`src/rtl/kgprisc_multicycle_sequencer.sv`:
```
// Multi-cycle instruction sequencer for KGPRISC: walks each instruction through
// fetch/decode/execute/memory/writeback, gates control strobes and counts retired instructions.
module kgprisc_multicycle_sequencer #(
  parameter int unsigned CNT_W    = 16,
  parameter int unsigned MAX_WAIT = 15
) (
  input  logic             clk,
  input  logic             rst,
  input  logic [7:0]       opcode,
  input  logic             branch_taken,
  input  logic             mem_ready,
  output logic             mem_req,
  output logic             mem_we,
  output logic             mem_addr_sel,
  output logic             ir_write,
  output logic             pc_incr,
  output logic             pc_load,
  output logic             alu_en,
  output logic             reg_write_en,
  output logic             mem_to_reg,
  output logic             link_sel,
  output logic             halted,
  output logic             illegal_op,
  output logic             mem_err,
  output logic [CNT_W-1:0] instr_count
);

  typedef enum logic [3:0] {
    StFetch, StDecode, StExec, StMem, StWb, StBranch, StLink, StHalt, StError
  } state_e;

  localparam logic [7:0] WaitLast = 8'(MAX_WAIT - 1);

  state_e           state_q, state_d;
  logic [7:0]       wait_q, wait_d;
  logic [CNT_W-1:0] count_q, count_d;
  logic             ill_q, ill_d;
  logic             merr_q, merr_d;
  logic             retire, waiting;
  logic [2:0]       cls;

  assign cls = opcode[7:5];

  always_comb begin
    state_d = state_q;
    ill_d   = ill_q;
    merr_d  = merr_q;
    retire  = 1'b0;
    waiting = 1'b0;
    case (state_q)
      StFetch: begin
        if (mem_ready) begin
          state_d = StDecode;
        end else if (wait_q == WaitLast) begin
          state_d = StError;
          merr_d  = 1'b1;
        end else begin
          waiting = 1'b1;
        end
      end
      StDecode: begin
        case (cls)
          3'b000, 3'b001, 3'b010: state_d = StExec;
          3'b011:                 state_d = StBranch;
          3'b100:                 state_d = StLink;
          3'b101: begin
            state_d = StHalt;
            retire  = 1'b1;
          end
          default: begin
            state_d = StError;
            ill_d   = 1'b1;
          end
        endcase
      end
      StExec: state_d = (cls == 3'b010) ? StMem : StWb;
      StMem: begin
        // Completion wins over timeout in the final waiting cycle.
        if (mem_ready) begin
          if (opcode[0]) begin
            state_d = StFetch;
            retire  = 1'b1;
          end else begin
            state_d = StWb;
          end
        end else if (wait_q == WaitLast) begin
          state_d = StError;
          merr_d  = 1'b1;
        end else begin
          waiting = 1'b1;
        end
      end
      StWb, StBranch, StLink: begin
        state_d = StFetch;
        retire  = 1'b1;
      end
      StHalt, StError: state_d = state_q;
      default: state_d = StFetch;
    endcase
    wait_d  = waiting ? wait_q + 8'd1 : 8'd0;
    count_d = (retire && (count_q != {CNT_W{1'b1}})) ? count_q + 1'b1 : count_q;
  end

  always_ff @(posedge clk or posedge rst) begin
    if (rst) begin
      state_q <= StFetch;
      wait_q  <= 8'd0;
      count_q <= '0;
      ill_q   <= 1'b0;
      merr_q  <= 1'b0;
    end else begin
      state_q <= state_d;
      wait_q  <= wait_d;
      count_q <= count_d;
      ill_q   <= ill_d;
      merr_q  <= merr_d;
    end
  end

  // State decodes are forced low while rst is held, since FETCH would otherwise request memory.
  always_comb begin
    mem_req      = 1'b0;
    mem_we       = 1'b0;
    mem_addr_sel = 1'b0;
    ir_write     = 1'b0;
    pc_incr      = 1'b0;
    pc_load      = 1'b0;
    alu_en       = 1'b0;
    reg_write_en = 1'b0;
    mem_to_reg   = 1'b0;
    link_sel     = 1'b0;
    halted       = 1'b0;
    if (!rst) begin
      case (state_q)
        StFetch: begin
          mem_req  = 1'b1;
          ir_write = mem_ready;
          pc_incr  = mem_ready;
        end
        StExec: alu_en = 1'b1;
        StMem: begin
          mem_req      = 1'b1;
          mem_addr_sel = 1'b1;
          mem_we       = opcode[0];
        end
        StWb: begin
          reg_write_en = 1'b1;
          mem_to_reg   = (cls == 3'b010);
        end
        StBranch: pc_load = branch_taken;
        StLink: begin
          reg_write_en = 1'b1;
          link_sel     = 1'b1;
          pc_load      = 1'b1;
        end
        StHalt, StError: halted = 1'b1;
        default: ;
      endcase
    end
  end

  assign illegal_op  = ill_q;
  assign mem_err     = merr_q;
  assign instr_count = count_q;

endmodule

```
`config.mk`:
```
export PLATFORM = ihp-sg13g2
export DESIGN_NAME = kgprisc_multicycle_sequencer
export DESIGN_NICKNAME = d
export VERILOG_FILES = /design/src/rtl/kgprisc_multicycle_sequencer.sv
export SDC_FILE = /design/constraint.sdc
export NUM_CORES = 1
export LEC_CHECK = 0
export ABC_AREA = 1
export BUFFER_PORTS_ARGS = -buffer_cell sg13g2_buf_2
export CORE_ASPECT_RATIO = 0.9
export CORE_UTILIZATION = 40
export DETAILED_ROUTE_END_ITERATION = 10
export REMOVE_ABC_BUFFERS = 1
export SYNTH_ARGS = -nofsm -noshare
export SYNTH_HDL_FRONTEND = slang
export SYNTH_SLANG_ARGS = --single-unit
```
`constraint.sdc`:
```
create_clock -name clk -period 4 [get_ports clk]
set_input_delay 0.8 -clock clk [delete_from_list [all_inputs] [get_ports clk]]
set_output_delay 0.8 -clock clk [all_outputs]
set_load 0.03 [all_outputs]
```
==> impl_metrics.toml, run 1 <==
[critical_path]
crit_start = "instr_count[0]$_DFFE_PP0P_"
cp_num_buf_inv = 3
crit_family = "simple AND/OR/NAND/NOR gates"
path_cells = "nand2_2 -> nor3_2 -> nand4_1 -> nor3_2 -> nand3_1 -> nor3_2 -> nand2b_2 -> nand2_2 -> buf_1 -> buf_1 -> buf_1 -> xnor2_1"
setup.worst_path.end_class = "register"
r2r-start = "instr_count[0]$_DFFE_PP0P_"
path_class = "register to register"
required_ns = 4.08
crit_path_max_incr_delay_ns = 0.26
ff2ff_setup_slack_ns = 1.76
critPathSlowestCell = "nand4_1"
critPathLaunchType = "register"
crit_arrival_ns = 2.33
critical_path_peak_fanout = 8

[clock_tree]
root_buffer = "buf_4"
cts_buffers = 9
cts.sinks = 30
worstSkewPairLatency_ns = 0.21
cts.clk_slew.worst_paths_ns = 0.04
cts.path.max_buffers = 2
cts_tree = "built"
ctsHoldBuffers = 0
cts_max_level = 3
cts_resized = 0
cts_setup_buffers = 0

[global_routing]
track_usage_pct = 4.81
metal4_usage_pct = 0
overflow = 0
gr-usage-metal3_pct = 7.50
grt_max_degree = 9
use_metal2_pct = 12.3
antenna_found_initial = 0
grt-busiest-layer = "Metal2"
grt_pass1_wl_um = 7840
grt_pass1_vias = 1385

[die]
die_y_um = 116
initial_core_util_pct = 42.9
well_tap_count = 0
die_width_um = 125
core_um2 = 6750
die_area_um2 = 14400
rows = 20
io_pins = 41

[synthesis]
syn_area_per_cell_um2 = 15.1
synthTopCellsByArea = "dfrbpq_1 (51%), nand2_1 (5.8%), nor2_1 (5.5%)"
ys_types = 23
netlist_area_um2 = 2890
ys_ff_latch = 30
yosys.area.top_type = "dfrbpq_1"
synth_cells = 192
yosysTopAreaCellShare_pct = 50.8
ys_seq_area_share_pct = 50.8
ys_warn_count = 1

[placed_design]
io_buffers = 36
dpl.cell_count = 232
postPlaceCellArea_um2 = 3220
hpwl_um = 3740
dpl_worst_slack_ns = 1.75
routabilityCongestion = 0.472

[sta]
clock-skew-final_ns = 0.00532
drv_fanout = 0
maxSlewHeadroom_pct = 89.4
fin_setup_tns_ns = 0
whs_ns = 0.287
timing.final.hold_violations = 0
slew_viol_final = 0
layout_min_cycle_time_ns = 2.24
rsz0062_at_grt = "false"
finalSetupViolCount = 0
worst_pin_slew_ns = 0.266
max_freq_mhz = 446
post-route-period-util_pct = 56.1
fin_ws_ns = 1.76

[detailed_routing]
dr.pass1.iters = 4
post_drt_wl_per_cell_um = 19.3
ant_nets = 0
viasPerCell = 5.40
wl_metal3_um = 1930
wl_metal4_um = 26
route.final.wire_length_um = 4680
drt-metal2-wl_um = 2730
dr.first_iter.drc_count = 53
via_count = 1313
drcViolationCount = 0

[cells_and_area]
stdcell_count = 243
final_nets = 255
stdcell_area_um2 = 3360
fill_cells = 417
syn_to_final_growth_pct = 16.1
drive_gt1_share_pct = 21.4
seq_area_um2 = 1470
multi_input_area_um2 = 1220
antennaDiodeCount = 0

[power_and_ir_drop]
power.density_nw_per_um2 = 259
p_leak_nw = 223
peakVddDrop_mv = 1.51

[run_status]
status = "finished, final reports clean"

[run]
drv_cap = 0

[hold_path]
hold_class = "register to register"
hold_start = "illegal_op$_DFFE_PP0P_"
==> power by group <==
group,switching [mW],internal (mW)
Clock,0.0695,0.0835
Combinational,0.141,0.0753
Sequential,0.0288,0.472
Total,0.240,0.631
==> flip-flops by register name, indices dropped and copies added (netlist names) <==
signal       count
illegal_op       1
instr_count     16
mem_err          1
state_q          4
wait_q           8
==> cells by family (layout without fill, tap and decap cells) <==
family          after synthesis  in the layout  synth area share (%)
buf+inv                      30             81                  7.02
xor+xnor                     10             10                  5.02
compound gates               23             23                  7.33
simple gates                 99             99                  29.8
flops                        30             30                  50.8
==> synthesized netlist by cell type (all sizes together) <==
cell / instances
dfrbpq: 30
inv: 27
nand2: 25
nor2: 22
nor3: 16
o21ai: 15
nand2b: 11
nand3: 11
xnor2: 9
a21oi: 6
nand4: 6
and2: 3
buf: 3
nor2b: 3
a22oi: 2
and3: 1
nor4: 1
xor2: 1
==> area by class of cell <==
cell class              count  share of cell area [%]
inverters                  27                    4.43
repair buffers             43                    11.2
clock buffers               9                    3.89
clock inverters             2                   0.324
flip-flops and latches     30                    43.8
multi-input cells         132                    36.4
==> per-stage QoR <==
step	utilization [%]	total power [mW]
after floorplan	-	0.652
after global placement	47.7	0.721
after detailed placement	47.7	0.723
after CTS	49.8	0.878
after global routing	49.8	0.916
final	49.8	0.871
==> final timing paths <==
check | end | cells after the start
min | illegal_op$_DFFE_PP0P_ | 1
min in group asynchronous | state_q[3]$_DFFE_PP0N_ | 2
min reg2reg | illegal_op$_DFFE_PP0P_ | 1
max reg2reg | instr_count[0]$_DFFE_PP0P_ | 12
max in group asynchronous | instr_count[15]$_DFFE_PP0P_ | 4
max | instr_count[0]$_DFFE_PP0P_ | 12
==> layout by cell type, fill, tap and decap left out <==
master,netlist,layout
nor3_1,13,13
dfrbpq_1,30,30
xor2_1,1,1
o21ai_1,15,15
and3_1,1,1
and2_1,3,3
nand3_1,11,11
xnor2_1,9,9
a21oi_1,6,6
nand2b_2,1,1
nand2_2,2,2
buf_4,0,9
nor2_1,22,22
nand4_1,6,6
nand2_1,23,23
nor2b_1,3,3
inv_2,1,1
a22oi_1,2,2
buf_1,1,7
buf_2,0,36
nor3_2,3,3
inv_1,26,28
nand2b_1,10,10
nor4_1,1,1
==> routing by layer <==
layer	vias to the layer above	part of all wire, %
Metal1	748	-
Metal2	558	58
Metal4	0	0.56
Metal5	-	0
Metal3	7	41
==> worst register-to-register path, stage by stage (launching register included) <==
cell and delay (ns):
dfrbpq_1 0.23, nand2_2 0.09, nor3_2 0.16, nand4_1 0.26
nor3_2 0.18, nand3_1 0.22, nor3_2 0.19, nand2b_2 0.09
nand2_2 0.07, buf_1 0.12, buf_1 0.18, buf_1 0.20
xnor2_1 0.12
(Power assumes the default switching activity.)
==> run 2, diff against run 1 <==
==> constraint.sdc (replaced) <==
create_clock -name clk -period 2.1 [get_ports clk]
set_input_delay 0.42 -clock clk [delete_from_list [all_inputs] [get_ports clk]]
set_output_delay 0.42 -clock clk [all_outputs]
set_load 0.03 [all_outputs]
==> run 2 against run 1 <==
- total power increased by 90%
- clock skew about the same
- combinational power up 91%
- cell count rose by 0.41%
- sequential share of layout area fell by 0.094 points
- critical endpoint is now instr_count[4]$_DFFE_PP0P_
- largest cell class unchanged
==> impl_metrics.toml, run 2 (synthesized netlist as in run 1, its figures left out) <==
[sta]
drv_fanout = 0
fin_setup_tns_ns = 0
layout_min_cycle_time_ns = 1.83
clock-skew-final_ns = 0.00486
fin_ws_ns = 0.268
post-route-period-util_pct = 87.2
rsz0062_at_grt = "false"
timing.final.hold_violations = 0
slew_viol_final = 0
worst_pin_slew_ns = 0.263
maxSlewHeadroom_pct = 89.5
finalSetupViolCount = 0
max_freq_mhz = 546

[global_routing]
grt_max_degree = 9
overflow = 0
grt_pass1_wl_um = 7910
grt_pass1_vias = 1371
track_usage_pct = 4.83
antenna_found_initial = 0

[detailed_routing]
route.final.wire_length_um = 4740
drcViolationCount = 0
viasPerCell = 5.46
via_count = 1333
dr.first_iter.drc_count = 40
post_drt_wl_per_cell_um = 19.4
ant_nets = 0
dr.pass1.iters = 4

[die]
core_um2 = 6750
rows = 20
die_y_um = 116
die_width_um = 125
initial_core_util_pct = 42.9
die_area_um2 = 14400
io_pins = 41
well_tap_count = 0

[clock_tree]
cts.clk_slew.worst_paths_ns = 0.04
ctsHoldBuffers = 0
cts_resized = 0
cts_max_level = 3
cts.sinks = 30
root_buffer = "buf_4"
cts.path.max_buffers = 2
cts_setup_buffers = 0
worstSkewPairLatency_ns = 0.21
cts_tree = "built"
cts_buffers = 9

[hold_path]
hold_depth = 1
hold_start = "wait_q[0]$_DFF_PP0_"
hold_end = "wait_q[0]$_DFF_PP0_"
hold_class = "register to register"

[cells_and_area]
final_nets = 256
layout_commonest_cell = "buf_2"
final_cell_mix = "buf_2 (36), dfrbpq_1 (30), inv_1 (28), nand2_1 (23), nor2_1 (22)"
largest_reg_flops = 16
final_util_pct = 49.9
syn_to_final_growth_pct = 16.3
stdcell_count = 244
antennaDiodeCount = 0
fill_cells = 407
drive_gt1_share_pct = 21.3

[critical_path]
crit_arrival_ns = 1.92
r2r-start = "instr_count[0]$_DFFE_PP0P_"
setup.worst_path.end_class = "register"
critPathLaunchType = "register"
ff2ff_setup_slack_ns = 0.27
timing.rr.end = "instr_count[4]$_DFFE_PP0P_"
path_class = "register to register"
required_ns = 2.18
reg2regPathDepth = 11
critical_path_peak_fanout = 8

[placed_design]
hpwl_um = 3820
dpl.cell_count = 233
routabilityCongestion = 0.471
dpl_worst_slack_ns = 0.279
io_buffers = 36

[run]
drv_cap = 0

[power_and_ir_drop]
peakVddDrop_mv = 3.08
power.density_nw_per_um2 = 491
p_leak_nw = 224

[run_status]
status = "finished, final reports clean"
## run 2: stage by stage
step | hold WS (ns) | cell area (um2) | power, mW
after CTS | 0.291 | 3370 | 1.67
after global placement | 0.279 | 3220 | 1.38
after detailed placement | 0.282 | 3220 | 1.38
final | 0.285 | 3370 | 1.65
after floorplan | 0.260 | 2840 | 1.24
after global routing | 0.307 | 3370 | 1.74
## run 2: power breakdown
part	switching, mW	internal [mW]
combinational	0.271	0.143
sequential	0.0519	0.900
clock	0.128	0.159
total	0.451	1.20
## run 2: final cells by class
cell class	instances	area [um2]	share of cell area, %
clock inverters	2	10.9	0.323
clock buffers	9	131	3.88
flip-flops and latches	30	1470	43.7
repair buffers	44	385	11.4
inverters	27	149	4.42
multi-input cells	132	1220	36.3
## run 2: critical path: stages (launching register included)
cell	delay, ns
dfrbpq_1	0.23
nand2_2	0.09
nor3_2	0.16
nand4_1	0.26
nor3_2	0.18
nand3_1	0.14
nor3_2	0.15
nand2b_2	0.09
nand2_2	0.10
buf_1	0.18
nand2_1	0.08
o21ai_1	0.05
## run 2: worst max path at each step
stage / from / end / slack (ns)
after detailed placement: instr_count[0]$_DFFE_PP0P_ / instr_count[4]$_DFFE_PP0P_ / 0.28
after global placement: instr_count[0]$_DFFE_PP0P_ / instr_count[0]$_DFFE_PP0P_ / 0.31
after global routing: instr_count[0]$_DFFE_PP0P_ / instr_count[4]$_DFFE_PP0P_ / 0.02
after floorplan: rst / mem_to_reg / 0.23
final: instr_count[0]$_DFFE_PP0P_ / instr_count[4]$_DFFE_PP0P_ / 0.27
after CTS: instr_count[0]$_DFFE_PP0P_ / instr_count[0]$_DFFE_PP0P_ / 0.26
## run 2: routing by layer
layer   GRT usage [%]  routed length, um  vias up
Metal4              0                 39        6
Metal1              -                  -      752
Metal3           7.35               1890       16
Metal5              0                 34        -
Metal2           12.6               2780      559
==> run 3, diff against run 2 <==
--- a/config.mk
+++ b/config.mk
@@ -7,10 +7,12 @@
 export LEC_CHECK = 0
 export ABC_AREA = 1
 export BUFFER_PORTS_ARGS = -buffer_cell sg13g2_buf_2
+export CAP_MARGIN = 20
 export CORE_ASPECT_RATIO = 0.9
 export CORE_UTILIZATION = 40
 export DETAILED_ROUTE_END_ITERATION = 10
 export REMOVE_ABC_BUFFERS = 1
+export SETUP_SLACK_MARGIN = 0.4
 export SYNTH_ARGS = -nofsm -noshare
 export SYNTH_HDL_FRONTEND = slang
 export SYNTH_SLANG_ARGS = --single-unit
==> run 3 against run 2 <==
- core utilization grew 2.4 points
- die area unchanged
- non-clock buffer count rose by 19
- clock skew is 0.00076 ns higher
- via count rose by 8.4%
- clock-buffer cell count unchanged
- critical path type unchanged
- register-to-register slack improved by 0.21 ns
- worst setup slack gained 0.21 ns
- largest power group unchanged
==> impl_metrics.toml, run 3 (synthesized netlist as in run 1, its figures left out) <==
[run]
drv_cap = 0

[clock_tree]
worstSkewPairLatency_ns = 0.21
cts_buffers = 9
ctsHoldBuffers = 0
cts.clk_slew.worst_paths_ns = 0.04
root_buffer = "buf_4"
cts_tree = "built"
cts.sinks = 30
cts_max_level = 3
cts.path.max_buffers = 2

[die]
well_tap_count = 0
die_y_um = 116
io_pins = 41
core_um2 = 6750
die_area_um2 = 14400
die_width_um = 125
initial_core_util_pct = 42.9
rows = 20

[critical_path]
ff2ff_setup_slack_ns = 0.48
critPathLaunchType = "register"
r2r-start = "instr_count[0]$_DFFE_PP0P_"
path_depth = 15
crit_path_max_incr_delay_ns = 0.21
required_ns = 2.18
path_class = "register to register"
crit_arrival_ns = 1.70
critPathSlowestCell = "dfrbpq_2"
timing.rr.end = "instr_count[8]$_DFFE_PP0P_"
cp_num_buf_inv = 9
crit_start = "instr_count[0]$_DFFE_PP0P_"
crit_family = "buffers and inverters"
setup.worst_path.end_class = "register"
critical_path_peak_fanout = 4
reg2regPathDepth = 15
path_cells = "nand2_2 -> nor3_2 -> nand4_1 -> buf_1 -> buf_1 -> buf_1 -> buf_1 -> buf_1 -> buf_1 -> buf_1 -> buf_1 -> buf_1 -> o21ai_1 -> nand2b_1 -> o21ai_1"
setup.worst_path.end = "instr_count[8]$_DFFE_PP0P_"
cp_common_cell = "buf_1"

[power_and_ir_drop]
p_leak_nw = 215
peakVddDrop_mv = 2.67
p_total_mw = 1.68
power.density_nw_per_um2 = 478

[detailed_routing]
dr.first_iter.drc_count = 49
drt-metal2-wl_um = 3030
ant_nets = 0
wl_metal4_um = 129
viasPerCell = 5.49
via_count = 1445
dr.pass1.iters = 4
route.final.wire_length_um = 5150
drcViolationCount = 0
post_drt_wl_per_cell_um = 19.6
wl_metal3_um = 1990

[sta]
timing.final.hold_violations = 0
clock-skew-final_ns = 0.00562
rsz0062_at_grt = "false"
layout_min_cycle_time_ns = 1.62
post-route-period-util_pct = 77.1
maxSlewHeadroom_pct = 91.0
drv_fanout = 0
finalSetupViolCount = 0
fin_setup_tns_ns = 0
max_freq_mhz = 618
fin_ws_ns = 0.481
worst_pin_slew_ns = 0.227
slew_viol_final = 0

[placed_design]
routabilityCongestion = 0.471
hpwl_um = 3820
dpl.cell_count = 233
dpl_worst_slack_ns = 0.279
io_buffers = 36

[global_routing]
grt_max_degree = 9
antenna_found_initial = 0
grt_pass1_wl_um = 8090
overflow = 0
grt_pass1_vias = 1405
track_usage_pct = 4.93

[cells_and_area]
final_nets = 275
final_cell_mix = "buf_2 (38), inv_1 (28), dfrbpq_1 (28), buf_1 (24), nand2_1 (23)"
syn_to_final_growth_pct = 21.8
largest_reg_flops = 16
stdcell_count = 263
fill_cells = 403
antennaDiodeCount = 0
drive_gt1_share_pct = 22.1
layout_commonest_cell = "buf_2"

[run_status]
status = "finished, final reports clean"

[hold_path]
hold_class = "register to register"
hold_depth = 1
run 3: cell count changes in the layout (fill, tap and decap cells not counted), sizes merged:
cell / delta
buf: +19
run 3: power by group:
| group | internal [mW] | switching [mW] | total [mW] |
|---|---|---|---|
| clock | 0.159 | 0.129 | 0.288 |
| combinational | 0.162 | 0.279 | 0.440 |
| sequential | 0.903 | 0.0534 | 0.957 |
run 3: how the worst min path moves through the flow:
stage                         from             endpoint  slack (ns)
2_1_floorplan  wait_q[0]$_DFF_PP0_  wait_q[0]$_DFF_PP0_        0.26
3_3_place_gp   wait_q[0]$_DFF_PP0_  wait_q[0]$_DFF_PP0_        0.28
3_5_place_dp   wait_q[0]$_DFF_PP0_  wait_q[0]$_DFF_PP0_        0.28
4_1_cts        wait_q[0]$_DFF_PP0_  wait_q[0]$_DFF_PP0_        0.29
5_1_grt        wait_q[0]$_DFF_PP0_  wait_q[0]$_DFF_PP0_        0.31
6_report       wait_q[0]$_DFF_PP0_  wait_q[0]$_DFF_PP0_        0.29
run 3: area by class of cell:
class	count	area, um2	share of cell area [%]
Sequential cell	30	1470	41.8
Inverter	27	149	4.22
Timing Repair Buffer	63	533	15.1
Clock inverter	2	10.9	0.309
Clock buffer	9	131	3.71
Multi-Input combinational cell	132	1230	34.8
run 3: repair_timing:
action                                  CTS  global route
endpoints found under the setup margin   11            12
resized for setup                         1             6
setup buffers                            10             9
pin swaps                                 2             5
cloned                                    0             0
run 3: through the flow:
| step | instance area (um2) | hold WS [ns] | util (%) |
|---|---|---|---|
| final | 3530 | 0.285 | 52.2 |
| after global routing | 3530 | 0.307 | 52.2 |
| after CTS | 3440 | 0.291 | 51.0 |
| after detailed placement | 3220 | 0.282 | 47.8 |
| after global placement | 3220 | 0.279 | 47.8 |
| after floorplan | 2840 | 0.260 | - |
run 3: worst reg2reg max path, stage delays in order, from the launching register on:
cell,delay [ns]
dfrbpq_2,0.21
nand2_2,0.07
nor3_2,0.10
nand4_1,0.17
buf_1,0.11
buf_1,0.06
buf_1,0.06
buf_1,0.06
buf_1,0.06
buf_1,0.06
buf_1,0.06
buf_1,0.06
buf_1,0.08
o21ai_1,0.11
nand2b_1,0.10
o21ai_1,0.09
run 3: routing by layer:
metal	up-vias	GRT usage, %	share of wire, %
Metal3	40	7.48	39
Metal1	789	-	-
Metal4	2	0	2.5
Metal5	-	0	0.039
Metal2	614	12.9	59
